==> src/rtl/instr_fetch_decode.sv <==
// Fetch/decode stage: reads 16-bit words from program memory, splits them into
// opcode / register select / sign-magnitude immediate and hands them to execute.
module instr_fetch_decode #(
    parameter int unsigned ADDR_W  = 10,
    parameter logic [5:0]  HALT_OP = 6'b111111
) (
    input  logic              clk,
    input  logic              rst_n,
    input  logic              start,
    output logic              mem_rd,
    output logic [ADDR_W-1:0] mem_addr,
    input  logic [15:0]       mem_data,
    input  logic              mem_ready,
    output logic [5:0]        opcode,
    output logic              reg_sel,
    output logic [8:0]        nr,
    output logic              seu_en,
    output logic              instr_valid,
    input  logic              exec_done,
    output logic [ADDR_W-1:0] pc,
    output logic              busy,
    output logic              halted
);

    typedef enum logic [2:0] {
        StIdle,
        StFetch,
        StDecode,
        StSeu,
        StIssue,
        StWaitExec
    } state_t;

    localparam logic [ADDR_W-1:0] PcOne = {{(ADDR_W-1){1'b0}}, 1'b1};

    state_t      state;
    logic [15:0] ir;

    // Strobes are set on the transition into their state so they align with it exactly.
    always_ff @(posedge clk or negedge rst_n) begin
        if (!rst_n) begin
            state       <= StIdle;
            pc          <= '0;
            ir          <= '0;
            opcode      <= '0;
            reg_sel     <= 1'b0;
            nr          <= '0;
            mem_rd      <= 1'b0;
            seu_en      <= 1'b0;
            instr_valid <= 1'b0;
            halted      <= 1'b0;
        end else begin
            seu_en      <= 1'b0;
            instr_valid <= 1'b0;
            unique case (state)
                StIdle: begin
                    if (start) begin
                        state  <= StFetch;
                        mem_rd <= 1'b1;
                        halted <= 1'b0;
                    end
                end
                StFetch: begin
                    if (mem_ready) begin
                        ir     <= mem_data;
                        pc     <= pc + PcOne;
                        mem_rd <= 1'b0;
                        state  <= StDecode;
                    end
                end
                StDecode: begin
                    opcode  <= ir[15:10];
                    reg_sel <= ir[9];
                    nr      <= ir[8:0];
                    if (ir[15:10] == HALT_OP) begin
                        halted <= 1'b1;
                        state  <= StIdle;
                    end else if (ir[15]) begin
                        seu_en <= 1'b1;
                        state  <= StSeu;
                    end else begin
                        instr_valid <= 1'b1;
                        state       <= StIssue;
                    end
                end
                StSeu: begin
                    instr_valid <= 1'b1;
                    state       <= StIssue;
                end
                StIssue: begin
                    state <= StWaitExec;
                end
                StWaitExec: begin
                    if (exec_done) begin
                        mem_rd <= 1'b1;
                        state  <= StFetch;
                    end
                end
                default: begin
                    mem_rd <= 1'b0;
                    state  <= StIdle;
                end
            endcase
        end
    end

    assign mem_addr = pc;
    assign busy     = (state != StIdle);

endmodule

==> config.mk <==
export PLATFORM = ihp-sg13g2
export DESIGN_NAME = instr_fetch_decode
export DESIGN_NICKNAME = d
export VERILOG_FILES = /design/src/rtl/instr_fetch_decode.sv
export SDC_FILE = /design/constraint.sdc
export NUM_CORES = 1
export LEC_CHECK = 0
export ABC_AREA = 1
export BUFFER_PORTS_ARGS = -buffer_cell sg13g2_buf_1
export CORE_MARGIN = 17
export CORE_UTILIZATION = 47
export CTS_CLUSTER_DIAMETER = 150
export DETAILED_ROUTE_END_ITERATION = 6
export HOLD_SLACK_MARGIN = 0.06
export PLACE_DENSITY = 0.85
export SLEW_MARGIN = 20
export SYNTH_ARGS = -nofsm -noshare
export SYNTH_HDL_FRONTEND = slang
export SYNTH_SLANG_ARGS = --single-unit
==> constraint.sdc <==
create_clock -name clk -period 0.8 [get_ports clk]
set_clock_uncertainty 0.05 [all_clocks]
set_input_delay 0.04 -clock clk [delete_from_list [all_inputs] [get_ports clk]]
set_output_delay 0.04 -clock clk [all_outputs]
set_load 0.05 [all_outputs]
# Yosys cells after proc, flatten, opt, wreduce, memory -nomap -nowiden
# Index checks and enable logic that the tools add are counted.
[op_classes]
n_eq_ne = 10
addsub = 1
n_bitwise = 1
n_reduce_logical = 8
mux = 19
[ops]
columns = ["cell", "count"]
rows = [
  ["3-bit one-hot mux with 6 select lines", 1],
  ["3-bit two-way mux", 5],
  ["10-bit by 1-bit adder with 10-bit output (second input constant)", 1],
  ["1-bit two-way mux", 10],
  ["2-bit != test (second input constant)", 4],
  ["3-bit by 2-bit equality test with 1-bit output (second input constant)", 2],
  ["3-bit equality test (second input constant)", 2],
  ["6-bit equality test (second input constant)", 1],
  ["3-bit AND reduction", 2],
  ["1-bit one-hot mux with 2 select lines", 2],
  ["1-bit one-hot mux with 4 select lines", 1],
  ["4-bit AND reduction", 1],
  ["3-bit by 1-bit equality test with 1-bit output (second input constant)", 1],
  ["3-bit logical NOT", 1],
  ["3-bit nonzero test", 1],
  ["3-bit OR reduction", 1],
  ["2-bit AND reduction", 1],
  ["2-bit nonzero test", 1],
  ["1-bit NOT", 1],
]
[totals]
regBits = 49
elab_cells = 49
output_inout_bits = 41
inputBits = 21

# Depth between registers and ports, before layout
# Gate-level depths: netlist of run 1.
[logic_depth]
ltp_word = 4
ltp_mapped = 8
depth_no_buf = 8

# Least setup slack after synthesis of run 1
# Ideal clock, no wire load.
[synth_timing]
path_kind = "flip-flop to flip-flop"
from = "reg pc[1], in the netlist mem_addr[1]"
to = "reg pc[9], in the netlist mem_addr[9]"
setup_slack_ps = -325
stages_incl_launch_ff = 6
required_time_ps = 629
setup_time_ps = 121
n_path_buf = 0
synth_period_minus_slack_ps = 1125
arrival_ps = 955
path_cell_list = "dfrbpq_1 > nand3_1 > nor3_1 > nand4_1 > nor3_2 > nor2_1"
[synth_via]
elab_chain_len = 1
[synth_rtl]
columns = ["element", "line", "text"]
rows = [
  ["start, declared", "20", "output logic [ADDR_W-1:0] pc,"],
  ["start signal, assigned", "66", "pc <= pc + PcOne;"],
  ["10-bit by 1-bit adder with 10-bit output", "66", ""],
]
# No other way between the ends.
# A chain may end at the register's enable or synchronous reset.

# Worst setup path after layout of run 1
[layout_timing]
from = "reg state[1]"
to = "reg ir[13]"
[layout_via]
elab_chain_len = 2
[layout_rtl]
columns = ["element", "line", "text"]
rows = [
  ["start, declared", "36", "state_t state;"],
  ["start signal, assigned", "42", "state <= StIdle;"],
  ["start signal, assigned", "58", "state <= StFetch;"],
  ["start signal, assigned", "68", "state <= StDecode;"],
  ["3-bit by 1-bit equality test with 1-bit output", "55", "unique case (state)"],
  ["2-bit AND reduction (no source line)", "--", ""],
  ["end signal, assigned", "65", "ir <= mem_data;"],
  ["end, declared", "37", "logic [15:0] ir;"],
]
# No other way between the ends.

==> results of run 1 <==
## final cells by class
class | instances | area [um^2] | share of cell area
multi-input cells | 106 | 1290 | 0.217
flip-flops and latches | 49 | 2420 | 0.408
repair buffers | 144 | 1900 | 0.321
clock inverters | 7 | 38.1 | 0.00643
clock buffers | 9 | 131 | 0.0220
inverters | 22 | 151 | 0.0254
## metrics by stage
stage / total power [uW] / instance area [um^2]
2_1_floorplan: 7920 / 3950
3_3_place_gp: 8750 / 4610
3_5_place_dp: 8860 / 4610
4_1_cts: 10600 / 5550
5_1_grt: 11900 / 5930
6_report: 11400 / 5930
## path summary, 6_finish.rpt
kind,end,slack [ns],startpoint,depth (start not counted)
max,ir[13],-0.32,state[1],6
min,state[0],0.16,start,5
max reg2reg,ir[13],-0.32,state[1],6
min reg2reg,nr[3],0.26,ir[3],2
max in group asynchronous,ir[15],0.06,rst_n,4
min in group asynchronous,ir[13],0.42,rst_n,3
## flip-flops by register name, summed over array words and instances, names as in the netlist
signal,cells
mem_addr,10
opcode,6
instr_valid,1
mem_rd,1
nr,9
ir,16
halted,1
reg_sel,1
state,3
seu_en,1
## power groups by stage
stage / registers (uW) / logic [uW] / clock network [uW]
floorplan: 6210 / 1710 / 0
finish: 5260 / 5150 / 1000
global route: 5350 / 5430 / 1100
CTS: 5230 / 4350 / 1000
global placement: 5230 / 3520 / 0
detailed placement: 5260 / 3600 / 0
## timing repair
| item | in CTS | in global routing |
|---|---|---|
| gates resized for setup | 71 | 52 |
| hold buffers | 17 | 2 |
| setup buffers | 13 | 10 |
| pin swaps | 8 | 16 |
| hold endpoints to repair | 17 | 3 |
| endpoints found under the setup margin | 66 | 64 |
| cloned | 0 | 0 |
## layout by cell type (no fill, tap or decap), types with 8 or more instances in the layout
cell	n
buf_4	12
dfrbpq_2	9
nand2_2	11
o21ai_1	11
buf_2	26
dlygate4sd3_1	19
nand3_1	8
buf_1	65
nor2_2	15
mux2_1	19
buf_8	26
dfrbpq_1	40
inv_1	22
a21oi_2	8
## cells by family (layout without fill, tap and decap cells)
group,count (synthesis),in the layout,share of synthesized area
DFF,49,49,0.630
xor gates and xnor gates,7,7,0.0267
muxes,19,19,0.0905
AOI/OAI and AO/OA,21,21,0.0500
buffers and inverters,37,182,0.0705
and+or+nand+nor,59,59,0.132
## worst min-delay path: cells and delay by family
family / cells / cell delay, ns
buf+inv: 3 / 0.19
simple gates: 2 / 0.16
## layer usage
layer | up-vias | routed length, um
Metal1 | 942 | -
Metal2 | 843 | 5260
Metal5 | - | 0
Metal3 | 80 | 3360
Metal4 | 0 | 512
==> metrics.md, run 1 <==
| Metric | Value |
|---|---|
| Post-Syn Instances | `192` |
| Fin util | `0.763` |
| Core Region | `7760 um^2` |
| Worst min path class | `primary input to register` |
| Peak-usage layer in the global routing report | `Metal2` |
| Ys Warns | `1` |
| Placed Cells | `roughly 280` |
| Final slew viol count | `0` |
| CTS Buf Count | `9` |
| Fmax | `about 900 MHz` |
| Fraction of layout cells with a size suffix above 1 | `0.371` |
| Switching part of the total | `0.332` |
| Top cells by count, synth | `dfrbpq_1 (49), inv_1 (21), mux2_1 (19), nand2_1 (16), nor2_1 (14)` |
| DR WL/cell | `27.1 um` |
| Final instance count without filler cells | `around 340` |
| Routed via count | `~1,900` |
| Maximum VDD drop | `21.2 mV` |
| NetSw | `about 3800 uW` |
| Slew HR | `0.908` |
| Most common cell in the netlist | `dfrbpq_1` |
| Tcrit/Tclk final | `1.40` |
| Slowest stage delay, CP | `between 0.2 and 0.25 ns` |
| Post-route setup slack | `-0.317 ns` |
| Initial Utilization | `0.491` |
| LEAKAGE | `0.177 uW` |
| Post-route ant nets | `0` |
| Cell family with most CP delay | `simple AND/OR/NAND/NOR gates` |
| PwrDens | `around 1900 nW/um^2` |
| Largest cells by area after synthesis | `dfrbpq_1 (63%), mux2_1 (9.1%), nand2_1 (3.0%)` |
| Crit Path Max Fanout | `8` |
| Comb power frac | `0.451` |
| Die area | `between 15,000 and 20,000 um^2` |
| Final net count | `~350` |
| Final Hold Fails | `0` |
| Vias in the first global route | `~1,800` |
| Grt ovf | `0` |
| Yosys cell types | `23` |
| H-tree Lvls | `3` |
| Initial antenna violation count | `0` |
| Clk root buf | `buf_4` |
| Type of origin of the critical path | `register` |
| Cell taking the most area after synthesis | `dfrbpq_1` |
| Share of the synthesized area in the top cell type | `0.630` |
| Crit. End Element | `register` |
| Iteration-0 DRC Markers | `about 120` |
| Inserted Diodes | `0` |
| Clk slew on worst S/H paths | `0.05 ns` |
| Port bufs | `61` |
| DP Worst Slack | `-0.213 ns` |
| TNS Setup | `-12.48 ns` |
| Most used cell along the critical path | `nor2_2` |
| Clock share of power | `0.088` |
| Metal3 usage | `0.103` |
| Minimum clock period | `roughly 1.1 ns` |
| Setup CP Type | `register to register` |
| CP Buf/Inv Count | `2` |
| Via density | `5.53` |
| Max-fanout violation count | `0` |
| RSZ-0062 raised after global routing | `true` |
| Syn_area_per_cell | `around 20 um^2` |
| Metal4 Track Usage GR | `0.00186` |
| P_int | `between 7000 and 8000 uW` |
| # DRC | `0` |
| Post-synth top flop | `dfrbpq_1` |
| Routing usage on Metal2 | `0.217` |
| DP HPWL | `around 5800 um` |
| Outcome | `finished, violations left` |
| Seq cells post-synth | `slightly below 50` |
| TritonCTS clock tree | `built` |
| Synthesized netlist net count | `213` |
| Worst-Skew Late Latency | `0.23 ns` |
| CP max stage cell | `dfrbpq_2` |
| Worst EP arrival | `1.18 ns` |
| DIE WIDTH | `between 100 and 150 um` |
| Die Ht | `between 100 and 150 um` |
| Fillers | `304` |
| Critical-path cell list | `nor2_2 -> nand2_2 -> nor2_2 -> buf_2 -> buf_16 -> mux2_1` |
| Well Taps | `0` |
| Final WL | `~9100 um` |
| Boundary Pins | `slightly above 60` |
| Failing checks | `negative setup slack` |
| Max Buffers Root-to-Sink | `2` |
| Synth-to-layout area growth | `55.6%` |
| # rows | `23` |
| Global Route Usage Sum | `0.0766` |
| Global-route wire length before repair | `around 13,000 um` |
| CTS Sinks | `49` |
| Final hold slack | `~0.16 ns` |
| Post-synthesis sequential area ratio | `0.630` |
| Largest net degree at the start of global routing | `9` |
| Setup violations, final | `between 40 and 50` |
| Syn Std Cell Area | `roughly 3800 um^2` |
| Required time of the critical path | `just under 0.9 ns` |
| Gpl congestion | `0.508` |
| Number of iterations in the first detailed-routing pass | `4` |
| Least-Margin Pin Slew | `approximately 0.23 ns` |
| Sequential power share | `0.461` |
| Max_cap viols | `0` |
(Power assumes the default switching activity.)
==> run 2: changes to the inputs <==
==> constraint.sdc (replaced) <==
create_clock -name clk -period 0.8 [get_ports clk]
set_clock_uncertainty 0.05 [all_clocks]
set_input_delay 0.12 -clock clk [delete_from_list [all_inputs] [get_ports clk]]
set_output_delay 0.12 -clock clk [all_outputs]
set_load 0.05 [all_outputs]
==> metrics.md, run 2 (synthesis results as in run 1) <==
| Metric | Value |
|---|---|
| Failing checks | `negative setup slack (unchanged)` |
| Reg2reg setup slack | `-0.30 ns (was -0.32 ns)` |
| Final instance count without filler cells | `340 (was 337)` |
| Die area | `15,400 um^2 (unchanged)` |
| LEAKAGE | `0.168 uW (was 0.177 uW)` |
| Initial antenna violation count | `0 (unchanged)` |
| Clk slew on worst S/H paths | `0.05 ns (about the same)` |
| H-tree Lvls | `3 (unchanged)` |
| Post-route ant nets | `0 (unchanged)` |
| TritonCTS clock tree | `built (unchanged)` |
| Crit. End Element | `register (unchanged)` |
| Fraction of layout cells with a size suffix above 1 | `0.426 (was 0.371)` |
| Top reg by flops | `ir (unchanged)` |
| Switching part of the total | `0.317 (was 0.332)` |
| Number of iterations in the first detailed-routing pass | `4 (unchanged)` |
| Max reg flops | `16 (unchanged)` |
| Clock share of power | `0.080 (was 0.088)` |
| Global-route wire length before repair | `12,700 um (was 12,800 um)` |
| Tcrit/Tclk final | `1.37 (was 1.40)` |
| Maximum VDD drop | `16.2 mV (was 21.2 mV)` |
| RSZ-0062 raised after global routing | `true (unchanged)` |
| Initial Utilization | `0.491 (unchanged)` |
| Global Route Usage Sum | `0.0757 (was 0.0766)` |
| Final net count | `356 (was 353)` |
| Max_cap viols | `0 (unchanged)` |
| Synth-to-layout area growth | `68.4% (was 55.6%)` |
| Sequential power share | `0.429 (was 0.461)` |
| Routed via count | `1,863 (was 1,865)` |
| Port bufs | `61 (unchanged)` |
| Comb power frac | `0.490 (was 0.451)` |
| Clk root buf | `buf_4 (unchanged)` |
| Worst EP arrival | `1.15 ns (was 1.18 ns)` |
| Crit Path Max Fanout | `3 (was 8)` |
| Post-route setup slack | `-0.295 ns (was -0.317 ns)` |
| Outcome | `finished, violations left (unchanged)` |
| Core Region | `7760 um^2 (unchanged)` |
| Required time of the critical path | `0.86 ns (was 0.87 ns)` |
| Iteration-0 DRC Markers | `155 (was 118)` |
| Setup CP Type | `register to register (unchanged)` |
| Final WL | `9480 um (was 9130 um)` |
| Largest net degree at the start of global routing | `9 (unchanged)` |
| Grt ovf | `0 (unchanged)` |
| Inserted Diodes | `0 (unchanged)` |
| Gpl congestion | `0.499 (was 0.508)` |
| Worst min path class | `primary input to register (unchanged)` |
| # DRC | `0 (unchanged)` |
| Slew HR | `0.935 (was 0.908)` |
| Placed Cells | `286 (was 283)` |
| # rows | `23 (unchanged)` |
| DR WL/cell | `27.9 um (was 27.1 um)` |
| Fillers | `245 (was 304)` |
| Type of origin of the critical path | `register (unchanged)` |
| NetSw | `3930 uW (was 3780 uW)` |
| Most common cell after layout, fill and taps aside | `buf_1 (unchanged)` |
| Minimum clock period | `1.10 ns (was 1.12 ns)` |
| Boundary Pins | `62 (unchanged)` |
| Final Hold Fails | `0 (unchanged)` |
| CTS Sinks | `49 (unchanged)` |
| Worst-Skew Late Latency | `0.24 ns (was 0.23 ns)` |
| Setup violations, final | `49 (unchanged)` |
| Least-Margin Pin Slew | `0.163 ns (was 0.231 ns)` |
| TNS Setup | `-9.78 ns (was -12.48 ns)` |
| Vias in the first global route | `1,886 (was 1,842)` |
| Max-fanout violation count | `0 (unchanged)` |
| Most frequent cells in the layout | `buf_1 (53), dfrbpq_1 (36), buf_8 (28) (was buf_1 (65), dfrbpq_1 (40), buf_8 (26), buf_2 (26), inv_1 (22))` |
| DP HPWL | `5560 um (was 5780 um)` |
| Die Ht | `124 um (unchanged)` |
| Via density | `5.48 (was 5.53)` |
| Fmax | `913 MHz (was 896 MHz)` |
| Final slew viol count | `0 (unchanged)` |
| DIE WIDTH | `124 um (unchanged)` |
| CTS Buf Count | `9 (unchanged)` |
| Max Buffers Root-to-Sink | `2 (unchanged)` |
| P_int | `8450 uW (was 7630 uW)` |
| Well Taps | `0 (unchanged)` |
| PwrDens | `1930 nW/um^2 (about the same)` |
-- run 2: through the flow --
stage	setup slack [ns]	cell area (um^2)	util	hold slack, ns	power (uW)
after floorplan	-0.169	3950	-	0.163	7920
after global placement	-0.148	4660	0.600	0.227	8820
after detailed placement	-0.227	4660	0.600	0.233	8930
after CTS	-0.245	5870	0.757	0.0875	11300
after global routing	-0.369	6410	0.826	0.0906	12900
final	-0.295	6410	0.826	0.0921	12400
-- run 2: metal layers --
metal   up-vias  global-route usage  routed length, um
Metal1      942                   -                  -
Metal2      864               0.214               5710
Metal3       57               0.103               3410
Metal4        0                   0                358
Metal5        -                   0                  0
-- run 2: worst paths after layout --
check,startpoint,endpoint,depth (start not counted)
setup reg to reg,mem_addr[1],mem_addr[9],7
hold / removal,exec_done,state[2],4
hold reg to reg,opcode[5],opcode[5],2
max in group asynchronous,rst_n,nr[2],3
min in group asynchronous,rst_n,ir[15],2
setup / recovery,mem_addr[1],mem_addr[9],7
-- run 2: cell type report --
class | instances | area [um^2] | area share
Clock buffer | 9 | 131 | 0.0204
Inverter | 22 | 147 | 0.0229
Multi-Input combinational cell | 106 | 1280 | 0.200
Clock inverter | 7 | 38.1 | 0.00594
Sequential cell | 49 | 2420 | 0.378
Timing Repair Buffer | 147 | 2390 | 0.373
-- run 2: power groups by stage --
stage          registers, uW  clock network (uW)  logic (uW)
6_report                5320                 993        6070
5_1_grt                 5400                1100        6380
4_1_cts                 5270                1010        5030
3_5_place_dp            5260                   0        3670
3_3_place_gp            5220                   0        3600
2_1_floorplan           6210                   0        1710
-- run 2: what timing repair did --
| action | CTS | global route |
|---|---|---|
| hold buffers | 16 | 0 |
| pin swaps | 8 | 9 |
| hold endpoints to repair | 16 | 0 |
| gates resized for setup | 124 | 61 |
| endpoints found under the setup margin | 86 | 77 |
| setup buffers | 15 | 19 |
| gates cloned | 0 | 0 |
-- run 2: worst max-delay path, cell delays in order, from the launching register on --
cell,delay (ns)
dfrbpq_2,0.21
nand2_1,0.09
nor3_2,0.13
nand4_1,0.19
buf_1,0.12
nor3_2,0.08
nor2_1,0.05
nor2_1,0.06
